This run uses the IHP SG13G2 PDK with a modified .lib file. The gates' delay, capacitance and power values were changed, so the results differ from those of the original IHP SG13G2. The other PDK files (.lef, .gds, wire RC) are unchanged.

--- config.mk ---
export PLATFORM = ihp-sg13g2
export DESIGN_NAME = sum_overflow_monitor
export DESIGN_NICKNAME = d
export VERILOG_FILES = /design/src/rtl/sum_overflow_monitor.sv
export SDC_FILE = /design/constraint.sdc
export NUM_CORES = 1
export LEC_CHECK = 0
export ABC_AREA = 0
export BUFFER_PORTS_ARGS = -buffer_cell sg13g2_buf_2
export CAP_MARGIN = 20
export CORE_AREA = 24 24 223 246
export CTS_CLUSTER_SIZE = 5
export DETAILED_ROUTE_END_ITERATION = 8
export DIE_AREA = 0 0 247 270
export LIB_FILES = /design/modified/sg13g2_stdcell_typ_1p20V_25C.lib
export PLACE_DENSITY = 0.57
export SYNTH_ARGS = -nofsm -noshare
export SYNTH_HDL_FRONTEND = slang
export SYNTH_SLANG_ARGS = --single-unit
--- constraint.sdc ---
create_clock -name CLK -period 3.06 [get_ports CLK]
set_clock_uncertainty 0.05 [all_clocks]
set_input_delay 0.612 -clock CLK [delete_from_list [all_inputs] [get_ports CLK]]
set_output_delay 0.612 -clock CLK [all_outputs]
set_load 0.05 [all_outputs]
--- src/rtl/sum_overflow_monitor.sv ---
// Watches a 16-bit accumulator, turns each overflow cycle into a {residual, epoch length}
// record and delivers the records through a small first-word-fall-through FIFO.
module sum_overflow_monitor #(
  parameter int DEPTH = 4,
  parameter int LEN_W = 16,
  parameter int LVL_W = 3
) (
  input  logic             CLK,
  input  logic             RST,
  input  logic [15:0]      sum_in,
  input  logic             overflow_in,
  input  logic             drop_clr,
  output logic             rec_valid,
  input  logic             rec_ready,
  output logic [15:0]      rec_residual,
  output logic [LEN_W-1:0] rec_length,
  output logic [15:0]      event_count,
  output logic             drop_flag,
  output logic [LVL_W-1:0] fifo_level
);

  localparam int PTR_W = (DEPTH > 1) ? $clog2(DEPTH) : 1;
  localparam logic [LEN_W-1:0] LEN_MAX = '1;

  // Handshake: a record transfers on every rising edge where rec_valid and rec_ready are
  // both high; rec_valid never depends on rec_ready, and the head record stays stable
  // while rec_valid is high and rec_ready is low.

  logic [LEN_W-1:0] len_cnt;
  logic [15:0]      res_mem [DEPTH];
  logic [LEN_W-1:0] len_mem [DEPTH];
  logic [PTR_W-1:0] wr_ptr;
  logic [PTR_W-1:0] rd_ptr;
  logic [PTR_W-1:0] rd_ptr_nxt;
  logic             full;
  logic             pop;
  logic             push;
  logic             drop;

  assign rec_valid  = (fifo_level != '0);
  assign full       = (fifo_level == LVL_W'(DEPTH));
  assign pop        = rec_valid & rec_ready;
  assign push       = overflow_in & (~full | pop);
  assign drop       = overflow_in & ~push;
  assign rd_ptr_nxt = rd_ptr + PTR_W'(1);

  always_ff @(posedge CLK or negedge RST) begin
    if (!RST) begin
      len_cnt <= '0;
    end else if (overflow_in) begin
      len_cnt <= '0;
    end else if (len_cnt != LEN_MAX) begin
      len_cnt <= len_cnt + LEN_W'(1);
    end
  end

  // Storage needs no reset: nothing is read from a slot before it has been written.
  always_ff @(posedge CLK) begin
    if (push) begin
      res_mem[wr_ptr] <= sum_in;
      len_mem[wr_ptr] <= len_cnt;
    end
  end

  always_ff @(posedge CLK or negedge RST) begin
    if (!RST) begin
      wr_ptr     <= '0;
      rd_ptr     <= '0;
      fifo_level <= '0;
    end else begin
      if (push) wr_ptr <= wr_ptr + PTR_W'(1);
      if (pop)  rd_ptr <= rd_ptr_nxt;
      case ({push, pop})
        2'b10:   fifo_level <= fifo_level + LVL_W'(1);
        2'b01:   fifo_level <= fifo_level - LVL_W'(1);
        default: fifo_level <= fifo_level;
      endcase
    end
  end

  // Head registers load whatever becomes the head after this edge, and otherwise hold,
  // so an empty FIFO keeps showing the last delivered record.
  always_ff @(posedge CLK or negedge RST) begin
    if (!RST) begin
      rec_residual <= '0;
      rec_length   <= '0;
    end else if (push && (fifo_level == '0 || (pop && fifo_level == LVL_W'(1)))) begin
      rec_residual <= sum_in;
      rec_length   <= len_cnt;
    end else if (pop && fifo_level > LVL_W'(1)) begin
      rec_residual <= res_mem[rd_ptr_nxt];
      rec_length   <= len_mem[rd_ptr_nxt];
    end
  end

  always_ff @(posedge CLK or negedge RST) begin
    if (!RST) begin
      event_count <= '0;
      drop_flag   <= 1'b0;
    end else begin
      if (overflow_in && event_count != 16'hFFFF) event_count <= event_count + 16'd1;
      if (drop)          drop_flag <= 1'b1;
      else if (drop_clr) drop_flag <= 1'b0;
    end
  end

endmodule
--- ihp-sg13g2_excerpts/config.mk ---
# Some lines of ihp-sg13g2/config.mk
# The design's config.mk overrides what is set with ?=.
export DONT_USE_CELLS += \
sg13g2_lgcp_1 \
sg13g2_sighold \
sg13g2_slgcp_1 \
sg13g2_dfrbp_2
export CORE_MARGIN ?= 17.5
export PLACE_DENSITY ?= 0.65
export MIN_ROUTING_LAYER    ?= Metal2
export MAX_ROUTING_LAYER    ?= Metal5
--- ihp-sg13g2_excerpts/tech.lef ---
# Some lines of ihp-sg13g2/lef/sg13g2_tech.lef
LAYER Metal1
  TYPE ROUTING ;
  DIRECTION HORIZONTAL ;
  PITCH 0.42 ;
  WIDTH 0.16 ;
END Metal1
LAYER Metal2
  TYPE ROUTING ;
  DIRECTION VERTICAL ;
  PITCH 0.48 ;
  WIDTH 0.20 ;
END Metal2
LAYER Metal3
  TYPE ROUTING ;
  DIRECTION HORIZONTAL ;
  PITCH 0.42 ;
  WIDTH 0.20 ;
END Metal3
LAYER Metal4
  TYPE ROUTING ;
  DIRECTION VERTICAL ;
  PITCH 0.48 ;
  WIDTH 0.20 ;
END Metal4
LAYER Metal5
  TYPE ROUTING ;
  DIRECTION HORIZONTAL ;
  PITCH 0.42 ;
  WIDTH 0.20 ;
END Metal5
# Some lines of ihp-sg13g2/lef/sg13g2_stdcell.lef
SITE CoreSite
  CLASS CORE ;
  SIZE 0.48 BY 3.78 ;
END CoreSite
--- ihp-sg13g2_excerpts/setRC.tcl ---
# Some lines of ihp-sg13g2/setRC.tcl
# Resistance in kohm and capacitance in pF, per um of wire. Final timing uses extracted values instead.
set_layer_rc -layer Metal2 -resistance 2.53519E-03 -capacitance 1.69121E-04
set_layer_rc -layer Metal3 -resistance 1.54329E-03 -capacitance 1.82832E-04
set_layer_rc -layer Metal4 -resistance 6.31424E-04 -capacitance 1.66454E-04
set_layer_rc -layer Metal5 -resistance 6.84051E-04 -capacitance 8.57431E-05
set_wire_rc -signal -resistance 2.07259E-03 -capacitance 1.73072E-04
set_wire_rc -clock -resistance 2.48603E-03 -capacitance 1.44812E-04
--- ihp-sg13g2_excerpts/modified/cells.lib ---
/* modified .lib: these are not the original PDK's values */
/* An excerpt, not the whole library; the values are the modified ones that the flow read. It holds,
   for a selection of cell families, the type with the most total area after synthesis. Some cells
   of the worst setup path after layout are included. Some of that path's arcs have their delay
   table, with only the index points near the path's slews and loads. Where several tables fit an
   arc's edges, the slowest sets its delay; tables that set no delay on this path are left out.
   Further tables are examples, with their first few index points only. Everything else is left out.
   */
/* /design/modified/sg13g2_stdcell_typ_1p20V_25C.lib (modified) */
library (sg13g2_stdcell_typ_1p20V_25C) {
  delay_model : table_lookup;
  capacitive_load_unit (1,pf);
  leakage_power_unit : "1pW";
  time_unit : "1ns";
  voltage_unit : "1V";
  input_threshold_pct_fall : 50;
  input_threshold_pct_rise : 50;
  nom_voltage : 1.2;
  output_threshold_pct_fall : 50;
  output_threshold_pct_rise : 50;
  slew_lower_threshold_pct_fall : 20;
  slew_lower_threshold_pct_rise : 20;
  slew_upper_threshold_pct_fall : 80;
  slew_upper_threshold_pct_rise : 80;
  power_lut_template (POWER_7x7ds1) {
    variable_1 : input_transition_time;
    variable_2 : total_output_net_capacitance;
  }
  lu_table_template (TIMING_DELAY_7x7ds1) {
    variable_1 : input_net_transition;
    variable_2 : total_output_net_capacitance;
  }
  power_lut_template (passive_POWER_7x1ds1) {
    variable_1 : input_transition_time;
  }
  cell (sg13g2_a21oi_1) {
    area : 9.072;
    cell_leakage_power : 57.2385;
    pin (Y) {
      direction : "output";
      function : "!((A1*A2)+B1)";
      timing () {
        related_pin : "A1";
        timing_sense : negative_unate;
        timing_type : combinational;
        cell_rise (TIMING_DELAY_7x7ds1) {
          index_1 ("0.0186, 0.0966");
          index_2 ("0.001, 0.0234");
          values ( \
            "0.0567613, 0.216231", \
            "0.0879038, 0.255506" \
          );
        }
      }
    }
    pin (A1) {
      direction : "input";
      capacitance : 0.00286322;
      rise_capacitance : 0.00283662;
      fall_capacitance : 0.00288982;
    }
    pin (A2) {
      direction : "input";
      capacitance : 0.00289702;
      rise_capacitance : 0.00294103;
      fall_capacitance : 0.002853;
    }
    pin (B1) {
      direction : "input";
      capacitance : 0.00273438;
      rise_capacitance : 0.00280136;
      fall_capacitance : 0.0026674;
    }
  }
  cell (sg13g2_and2_1) {
    area : 9.072;
    cell_leakage_power : 71.5572;
    pin (X) {
      direction : "output";
      function : "(A*B)";
      timing () {
        related_pin : "A";
        timing_sense : positive_unate;
        timing_type : combinational;
        cell_rise (TIMING_DELAY_7x7ds1) {
          index_1 ("0.0186, 0.0966, 0.174");
          index_2 ("0.001, 0.0234");
          values ( \
            "0.078894, 0.160748", \
            "0.1172, 0.200212", \
            "0.142337, 0.226332" \
          );
        }
      }
    }
    pin (A) {
      direction : "input";
      capacitance : 0.00205947;
      rise_capacitance : 0.00206094;
      fall_capacitance : 0.002058;
    }
    pin (B) {
      direction : "input";
      capacitance : 0.00205426;
      rise_capacitance : 0.0020975;
      fall_capacitance : 0.00201102;
    }
  }
  cell (sg13g2_buf_2) {
    area : 9.072;
    pin (X) {
      direction : "output";
      function : "A";
      timing () {
        related_pin : "A";
        timing_sense : positive_unate;
        timing_type : combinational;
        cell_rise (TIMING_DELAY_7x7ds1) {
          index_1 ("0.0186, 0.0966, 0.174, 0.3294, 0.6408");
          index_2 ("0.001, 0.0468, 0.078, 0.1296");
          values ( \
            "0.0571897, 0.128726, 0.173366, 0.246756", \
            "0.0953786, 0.168017, 0.212609, 0.285948", \
            "0.120088, 0.194238, 0.238897, 0.312327", \
            "0.155848, 0.234311, 0.278244, 0.351246", \
            "0.204956, 0.293504, 0.336975, 0.409247" \
          );
        }
      }
    }
    pin (A) {
      direction : "input";
      capacitance : 0.0024883;
      rise_capacitance : 0.00252985;
      fall_capacitance : 0.00244674;
    }
  }
  cell (sg13g2_buf_8) {
    area : 23.5872;
    cell_leakage_power : 471.029;
    pin (X) {
      direction : "output";
      function : "A";
    }
    pin (A) {
      direction : "input";
      capacitance : 0.00813749;
      rise_capacitance : 0.00827341;
      fall_capacitance : 0.00800158;
    }
  }
  cell (sg13g2_dfrbpq_1) {
    area : 48.9888;
    cell_leakage_power : 199.101;
    pin (Q) {
      direction : "output";
      function : "IQ";
      timing () {
        related_pin : "CLK";
        timing_sense : non_unate;
        timing_type : rising_edge;
        cell_rise (TIMING_DELAY_7x7ds1) {
          index_1 ("0.0186, 0.0966, 0.174");
          index_2 ("0.001, 0.0234, 0.039");
          values ( \
            "0.114108, 0.161736, 0.193357", \
            "0.141535, 0.189582, 0.221288", \
            "0.160273, 0.208232, 0.23993" \
          );
        }
      }
    }
    pin (CLK) {
      direction : "input";
      capacitance : 0.00290816;
      rise_capacitance : 0.00311782;
      fall_capacitance : 0.00266357;
      internal_power () {
        rise_power (passive_POWER_7x1ds1) {
          index_1 ("0.0186, 0.0966");
          values ( \
            "0.00994212, 0.00959445" \
          );
        }
      }
    }
    pin (D) {
      direction : "input";
      capacitance : 0.0014906;
      rise_capacitance : 0.00148001;
      fall_capacitance : 0.00150121;
    }
    pin (RESET_B) {
      direction : "input";
      capacitance : 0.00534099;
      rise_capacitance : 0.00535142;
      fall_capacitance : 0.0053323;
    }
    ff (IQ,IQN) {
      clear : "RESET_B'";
      clocked_on : "CLK";
      next_state : "D";
    }
  }
  cell (sg13g2_inv_1) {
    area : 5.4432;
    cell_leakage_power : 46.6224;
    pin (Y) {
      direction : "output";
      function : "!(A)";
      timing () {
        related_pin : "A";
        timing_sense : negative_unate;
        timing_type : combinational;
        cell_rise (TIMING_DELAY_7x7ds1) {
          index_1 ("0.0186, 0.0966, 0.174");
          index_2 ("0.001, 0.0234");
          values ( \
            "0.0248833, 0.102725", \
            "0.0481984, 0.154129", \
            "0.0598458, 0.194846" \
          );
        }
      }
    }
    pin (A) {
      direction : "input";
      capacitance : 0.00272408;
      rise_capacitance : 0.00277324;
      fall_capacitance : 0.00267492;
    }
  }
  cell (sg13g2_mux2_1) {
    area : 18.144;
    cell_leakage_power : 197.071;
    pin (X) {
      direction : "output";
      function : "(!S*A0)+(S*A1)";
      timing () {
        related_pin : "S";
        timing_sense : negative_unate;
        timing_type : combinational;
        when : "(A0 * !A1)";
        cell_fall (TIMING_DELAY_7x7ds1) {
          index_1 ("0.174, 0.3294");
          index_2 ("0.001, 0.0234");
          values ( \
            "0.125623, 0.168449", \
            "0.145458, 0.188346" \
          );
        }
      }
      internal_power () {
        related_pin : "S";
        rise_power (POWER_7x7ds1) {
          index_1 ("0.0186, 0.0966, 0.174");
          index_2 ("0.001, 0.0234");
          values ( \
            "0.00653527, 0.00680931", \
            "0.00646951, 0.00672965", \
            "0.00644705, 0.00665621" \
          );
        }
      }
    }
    pin (A0) {
      direction : "input";
      capacitance : 0.00289177;
      rise_capacitance : 0.00293593;
      fall_capacitance : 0.0028476;
    }
    pin (A1) {
      direction : "input";
      capacitance : 0.00299999;
      rise_capacitance : 0.00304398;
      fall_capacitance : 0.00295601;
    }
    pin (S) {
      direction : "input";
      capacitance : 0.00525232;
      rise_capacitance : 0.00530045;
      fall_capacitance : 0.00520419;
    }
  }
  cell (sg13g2_nand3_1) {
    area : 9.072;
    cell_leakage_power : 34.8739;
    pin (Y) {
      direction : "output";
      function : "!(A*B*C)";
      timing () {
        related_pin : "A";
        timing_sense : negative_unate;
        timing_type : combinational;
        cell_rise (TIMING_DELAY_7x7ds1) {
          index_1 ("0.0186, 0.0966");
          index_2 ("0.001, 0.0234");
          values ( \
            "0.0199825, 0.069722", \
            "0.0384495, 0.103247" \
          );
        }
      }
      internal_power () {
        related_pin : "C";
        rise_power (POWER_7x7ds1) {
          index_1 ("0.0186, 0.0966, 0.174");
          index_2 ("0.001, 0.0234, 0.039");
          values ( \
            "0.0012806, 0.00128709, 0.00126552", \
            "0.001165, 0.001229, 0.00122584", \
            "0.00119761, 0.00119829, 0.00121559" \
          );
        }
      }
    }
    pin (A) {
      direction : "input";
      capacitance : 0.00241901;
      rise_capacitance : 0.00244922;
      fall_capacitance : 0.00238879;
    }
    pin (B) {
      direction : "input";
      capacitance : 0.00252797;
      rise_capacitance : 0.00261652;
      fall_capacitance : 0.00243942;
    }
    pin (C) {
      direction : "input";
      capacitance : 0.0025025;
      rise_capacitance : 0.00260421;
      fall_capacitance : 0.0024008;
    }
  }
  cell (sg13g2_nor2_1) {
    area : 7.2576;
    cell_leakage_power : 65.5096;
    pin (Y) {
      direction : "output";
      function : "!(A+B)";
    }
    pin (A) {
      direction : "input";
      capacitance : 0.00325353;
      rise_capacitance : 0.00322303;
      fall_capacitance : 0.00328402;
    }
    pin (B) {
      direction : "input";
      capacitance : 0.00312339;
      rise_capacitance : 0.00320226;
      fall_capacitance : 0.00304451;
    }
  }
  cell (sg13g2_nor3_1) {
    area : 9.072;
    pin (Y) {
      direction : "output";
      function : "!(A+B+C)";
      timing () {
        related_pin : "C";
        timing_sense : negative_unate;
        timing_type : combinational;
        cell_rise (TIMING_DELAY_7x7ds1) {
          index_1 ("0.0186, 0.0966");
          index_2 ("0.039, 0.0648");
          values ( \
            "0.310088, 0.488281", \
            "0.333751, 0.512433" \
          );
        }
      }
    }
    pin (A) {
      direction : "input";
      capacitance : 0.00322175;
      rise_capacitance : 0.00317804;
      fall_capacitance : 0.00326545;
    }
    pin (B) {
      direction : "input";
      capacitance : 0.00323382;
      rise_capacitance : 0.00322354;
      fall_capacitance : 0.00324411;
    }
    pin (C) {
      direction : "input";
      capacitance : 0.00310167;
      rise_capacitance : 0.00318451;
      fall_capacitance : 0.00301883;
    }
  }
  cell (sg13g2_o21ai_1) {
    area : 9.072;
    cell_leakage_power : 59.5208;
    pin (Y) {
      direction : "output";
      function : "!((A1+A2)*B1)";
      timing () {
        related_pin : "B1";
        timing_sense : negative_unate;
        timing_type : combinational;
        when : "(!A1 * A2)";
        cell_fall (TIMING_DELAY_7x7ds1) {
          index_1 ("0.0966, 0.174, 0.3294");
          index_2 ("0.001, 0.0234");
          values ( \
            "0.0343835, 0.110486", \
            "0.0417789, 0.133101", \
            "0.0512406, 0.167973" \
          );
        }
      }
    }
    pin (A1) {
      direction : "input";
      capacitance : 0.00354013;
      rise_capacitance : 0.00363739;
      fall_capacitance : 0.00344287;
    }
    pin (A2) {
      direction : "input";
      capacitance : 0.00350763;
      rise_capacitance : 0.00370392;
      fall_capacitance : 0.00331134;
    }
    pin (B1) {
      direction : "input";
      capacitance : 0.00337011;
      rise_capacitance : 0.0034646;
      fall_capacitance : 0.00327562;
    }
  }
  cell (sg13g2_or3_1) {
    area : 12.7008;
    cell_leakage_power : 102.415;
    pin (X) {
      direction : "output";
      function : "(A+B+C)";
      timing () {
        related_pin : "A";
        timing_sense : positive_unate;
        timing_type : combinational;
        cell_rise (TIMING_DELAY_7x7ds1) {
          index_1 ("0.0186, 0.0966, 0.174");
          index_2 ("0.001, 0.0234");
          values ( \
            "0.0677842, 0.138807", \
            "0.110714, 0.182151", \
            "0.139901, 0.212484" \
          );
        }
      }
    }
    pin (A) {
      direction : "input";
      capacitance : 0.00212727;
      rise_capacitance : 0.00213594;
      fall_capacitance : 0.0021186;
    }
    pin (B) {
      direction : "input";
      capacitance : 0.00207266;
      rise_capacitance : 0.00210279;
      fall_capacitance : 0.00204252;
    }
    pin (C) {
      direction : "input";
      capacitance : 0.00197053;
      rise_capacitance : 0.0020495;
      fall_capacitance : 0.00189156;
    }
  }
  cell (sg13g2_tiehi) {
    area : 7.2576;
    cell_leakage_power : 31.9364;
    pin (L_HI) {
      direction : "output";
      function : "1";
    }
  }
  cell (sg13g2_xnor2_1) {
    area : 14.5152;
    cell_leakage_power : 118.808;
    pin (Y) {
      direction : "output";
      function : "!(A^B)";
      timing () {
        related_pin : "A";
        timing_sense : non_unate;
        timing_type : combinational;
        cell_rise (TIMING_DELAY_7x7ds1) {
          index_1 ("0.0186, 0.0966");
          index_2 ("0.001, 0.0234");
          values ( \
            "0.0571159, 0.195736", \
            "0.0860347, 0.229512" \
          );
        }
      }
    }
    pin (A) {
      direction : "input";
      capacitance : 0.00579044;
      rise_capacitance : 0.00582463;
      fall_capacitance : 0.00575626;
    }
    pin (B) {
      direction : "input";
      capacitance : 0.00524096;
      rise_capacitance : 0.0052629;
      fall_capacitance : 0.00521902;
    }
  }
}
(results with the modified .lib)
Cells and area after synthesis, for the excerpt's cell types
cells by type
  library cell      count  area (µm²)
  dfrbpq_1          200    9,797.8
  mux2_1            139    2,522.0
  nand3_1           78     707.6
  buf_8             20     471.7
  a21oi_1           21     190.5
  buf_2             21     190.5
  nor2_1            24     174.2
  o21ai_1           11     99.8
  and2_1            10     90.7
  nor3_1            8      72.6
  inv_1             11     59.9
  xnor2_1           4      58.1
  or3_1             2      25.4
  tiehi             1      7.3
  other types (22)  187    2,781.4
  all cells         737    17,249.5

Slew, load and delay along the final worst setup path
With extracted wires. A load is pins plus wire; the timer also models wire resistance, so a delay can differ from the table's value at that load.

launch
  kind = input port to flip-flop
  arrival at the input port = 0.6120 ns

arc by arc
  library cell  timing arc  edge in and out  wire delay to the input (ns)  input transition (ns)  fanout  load (pF)  cell delay (ns)
  buf_2         A -> X      rise -> rise     0.0001                        0.0002                 6       0.0304     0.0935
  buf_1         A -> X      rise -> rise     0.0009                        0.0721                 7       0.0276     0.1534
  o21ai_1       B1 -> Y     rise -> fall     0.0001                        0.1211                 3       0.0147     0.0863
  nor3_1        C -> Y      fall -> rise     0.0001                        0.0736                 7       0.0498     0.4008
  buf_2         A -> X      rise -> rise     0.0013                        0.5023                 7       0.0518     0.2736
  buf_1         A -> X      rise -> rise     0.0016                        0.1198                 7       0.0480     0.2282
  mux2_1        S -> X      rise -> fall     0.0006                        0.2043                 1       0.0046     0.1363

end of the path
  arrival time = 1.9887 ns
  required time = 3.3075 ns
  setup slack = 1.3188 ns

(results with the modified .lib)
==> summary.md <==
| Metric | Value |
|---|---|
| Outcome | `finished, violations left` |
| Failing checks | `max-fanout violations` |
| Main flop type after synthesis | `dfrbpq_1` |
| Max Cap Viol | `0` |
| # Taps | `0` |
| CTS Buf Count | `49` |
| CP startpoint kind | `input pin` |
| Leakage power | `887 nW` |
| WS Path Type | `input pin to flop` |
| Area contributors post-synth | `dfrbpq_1, mux2_1, mux4_1` |
| Metal3 Wirelength | `12.9 mm` |
| Vias | `5932` |
| Syn. warnings | `1` |
| I/O Buffers | `73` |
| Ant. Diodes | `0` |
| Remaining DRCs | `0` |
| Slowest CP cell | `nor3_1` |
| Post_cts resized | `0` |
| Die width | `247 µm` |
| Hold Buf Count CTS | `0` |
| TritonCTS clock tree | `built` |
| Power Density | `around 420 nW/µm²` |
| Multi-input gate area | `6260 µm²` |
| Total wire length | `roughly 29 mm` |
| Slew HR | `79.1%` |
| Worst slew pin tran | `523 ps` |
| DR iter-0 viols | `between 150 and 200` |
| Post CTS Setup Buffer Count | `0` |
| Crit-path max cell delay | `400 ps` |
| Cell taking the most area after synthesis | `dfrbpq_1` |
| Register area | `approximately 9800 µm²` |
| Vias/cell | `between 5 and 6` |
| Crit path DAT | `slightly below 2000 ps` |
| Clk buf depth | `3` |
| RSZ-0062 raised after global routing | `false` |
| HPWL Detailed | `around 22 mm` |
| Area Growth Syn to Fin | `15.0%` |
| H-tree levels | `5` |
| Die height | `270 µm` |
| Fraction of layout instances using a drive strength above 1 | `between 10% and 20%` |
| Synthesized area per cell | `23.4 µm²` |
| Final ANT Viol Nets | `0` |
| Top delay family on crit path | `buffers and inverters` |
| Max-fanout violation count | `1` |
| Setup-failing EPs final | `0` |
| CP Capture Type | `flop` |
| Global-route wire length before repair | `46.0 mm` |
| Clock slew at reported path FFs | `30 ps` |
| Vias in the first global route | `6530` |
| Clk sink count | `200` |
| First drt pass iteration count | `4` |
| Overall power | `0.00833 W` |
| Placer Congestion | `0.497` |
| Worst-Skew Late Latency | `380 ps` |
| Setup TNS | `0 ps` |
| Post-synth top cells | `dfrbpq_1, mux2_1, nand3_1` |
| Wl on Metal2 | `16.1 mm` |
| Mapped Area | `17200 µm²` |
| CP cell instances | `buf_2, buf_1, o21ai_1, nor3_1, buf_2, buf_1, mux2_1` |
| VDD IR max | `5450 µV` |
| Max Clk Rate | `574 MHz` |
| Synth Register Bits | `200` |
| Starting Density | `39.6%` |
| Die area | `approximately 67000 µm²` |
| Initial antenna violation count | `0` |
| Top-count cell post-synth | `dfrbpq_1` |
| Crit-path max FO | `7` |
| Core Area | `roughly 44000 µm²` |
| Metal4 Wirelength | `230 µm` |
| Root buffer cell | `buf_8` |
| WP buf/inv | `4` |
| Hold WC Path Type | `flop to flop` |
| Row cnt | `58` |
| Post-synthesis sequential area ratio | `56.8%` |
| Final Hold Vio Count | `0` |
| Grt ovf | `0` |
| Cell count after synthesis | `roughly 740` |
| Required time of the worst setup path | `~3300 ps` |
| Global-route usage over all layers | `5.90%` |
| Synth top area share | `between 50% and 60%` |
| Netlist cell types | `36` |
| DR WL/cell | `29.3 µm` |
| Final max-slew violation count | `0` |
| Final net count | `1014` |
| I/O pin cnt | `74` |
| Fin crit share | `56.9%` |
| Fin crit period | `1740 ps` |
| Largest net degree at the start of global routing | `17` |
| Layout fillers | `2508` |
-- state kept, by name, summed over array words and instances, names as in the netlist, 3 cells and up --
signal,count
len_cnt,16
event_count,16
rec_length,16
res_mem,64
rec_residual,16
fifo_level,3
len_mem,64
-- cells in the final DEF, fill, tap and decap left out, types with 2 or more instances in the layout --
master / count
dfrbpq_1: 200
mux2_1: 139
tiehi: 128
nand3_1: 78
buf_2: 76
nand2_1: 75
buf_1: 74
buf_8: 33
mux4_1: 32
nor2_1: 24
a21oi_1: 21
inv_1: 19
buf_16: 16
o21ai_1: 11
and2_1: 10
nor2b_1: 9
nor3_1: 8
nand2b_1: 6
nand4_1: 5
and4_1: 4
xnor2_1: 4
and3_1: 3
xor2_1: 3
nand3b_1: 3
nor4_1: 3
or2_1: 2
a21oi_2: 2
nor3_2: 2
or3_1: 2
-- power breakdown --
| group | total (W) | internal, W | switching, W |
|---|---|---|---|
| clock network | 0.00212 | 0.00132 | 0.000794 |
| registers | 0.00433 | 0.00405 | 0.000273 |
| logic | 0.00189 | 0.000843 | 0.00104 |
| total | 0.00833 | 0.00622 | 0.00211 |
-- logic make-up (layout without fill, tap and decap cells) --
| kind of cell | Yosys count | in the layout | share of synthesized area, % |
|---|---|---|---|
| AO/OA/AOI/OAI | 35 | 35 | 1.91 |
| XOR/XNOR | 7 | 7 | 0.589 |
| buffers and inverters | 85 | 220 | 6.89 |
| flip-flops | 200 | 200 | 56.8 |
| multiplexers | 171 | 171 | 21.7 |
| other | 1 | 128 | 0.0421 |
| AND/OR/NAND/NOR | 238 | 238 | 12.1 |
-- metrics by stage --
| step | utilization, % | setup slack [ps] | instances | hold WS, ps | instance area, µm² |
|---|---|---|---|---|---|
| global placement | 42.0 | 995 | 942 | 163 | 18300 |
| CTS | 45.5 | 1280 | 999 | 170 | 19800 |
| finish | 45.5 | 1320 | 999 | 168 | 19800 |
| detailed placement | 42.0 | 852 | 942 | 164 | 18300 |
| floorplan | - | 1570 | 864 | 156 | 18200 |
| global route | 45.5 | 1180 | 999 | 174 | 19800 |
-- metal layers --
| metal | GRT usage [%] | vias up | share of wire, % |
|---|---|---|---|
| Metal1 | - | 3177 | - |
| Metal2 | 14.6 | 2718 | 55 |
| Metal3 | 9.53 | 35 | 44 |
| Metal4 | 0 | 2 | 0.79 |
| Metal5 | 0 | - | 0.021 |
-- final cells by class --
| class | instances | share of cell area [%] |
|---|---|---|
| clock buffers | 49 | 7.58 |
| clock inverters | 8 | 0.219 |
| inverters | 12 | 0.338 |
| multi-input cells | 451 | 31.5 |
| flip-flops and latches | 200 | 49.4 |
| tie cells | 128 | 4.68 |
| repair buffers | 151 | 6.26 |
-- worst paths after layout --
path                                      from               end  slack (ps)  cells past startpoint
worst max-delay path               overflow_in     res_mem[2][3]        1320                      7
worst min-delay path            res_mem[2][13]    res_mem[2][13]         170                      1
worst max register to register   fifo_level[0]     res_mem[2][3]        1490                      6
worst min register to register  res_mem[2][13]    res_mem[2][13]         170                      1
max in group asynchronous                  RST  rec_residual[13]        1790                      4
min in group asynchronous                  RST    event_count[7]         420                      1
Power figures use the tool's default switching activity.
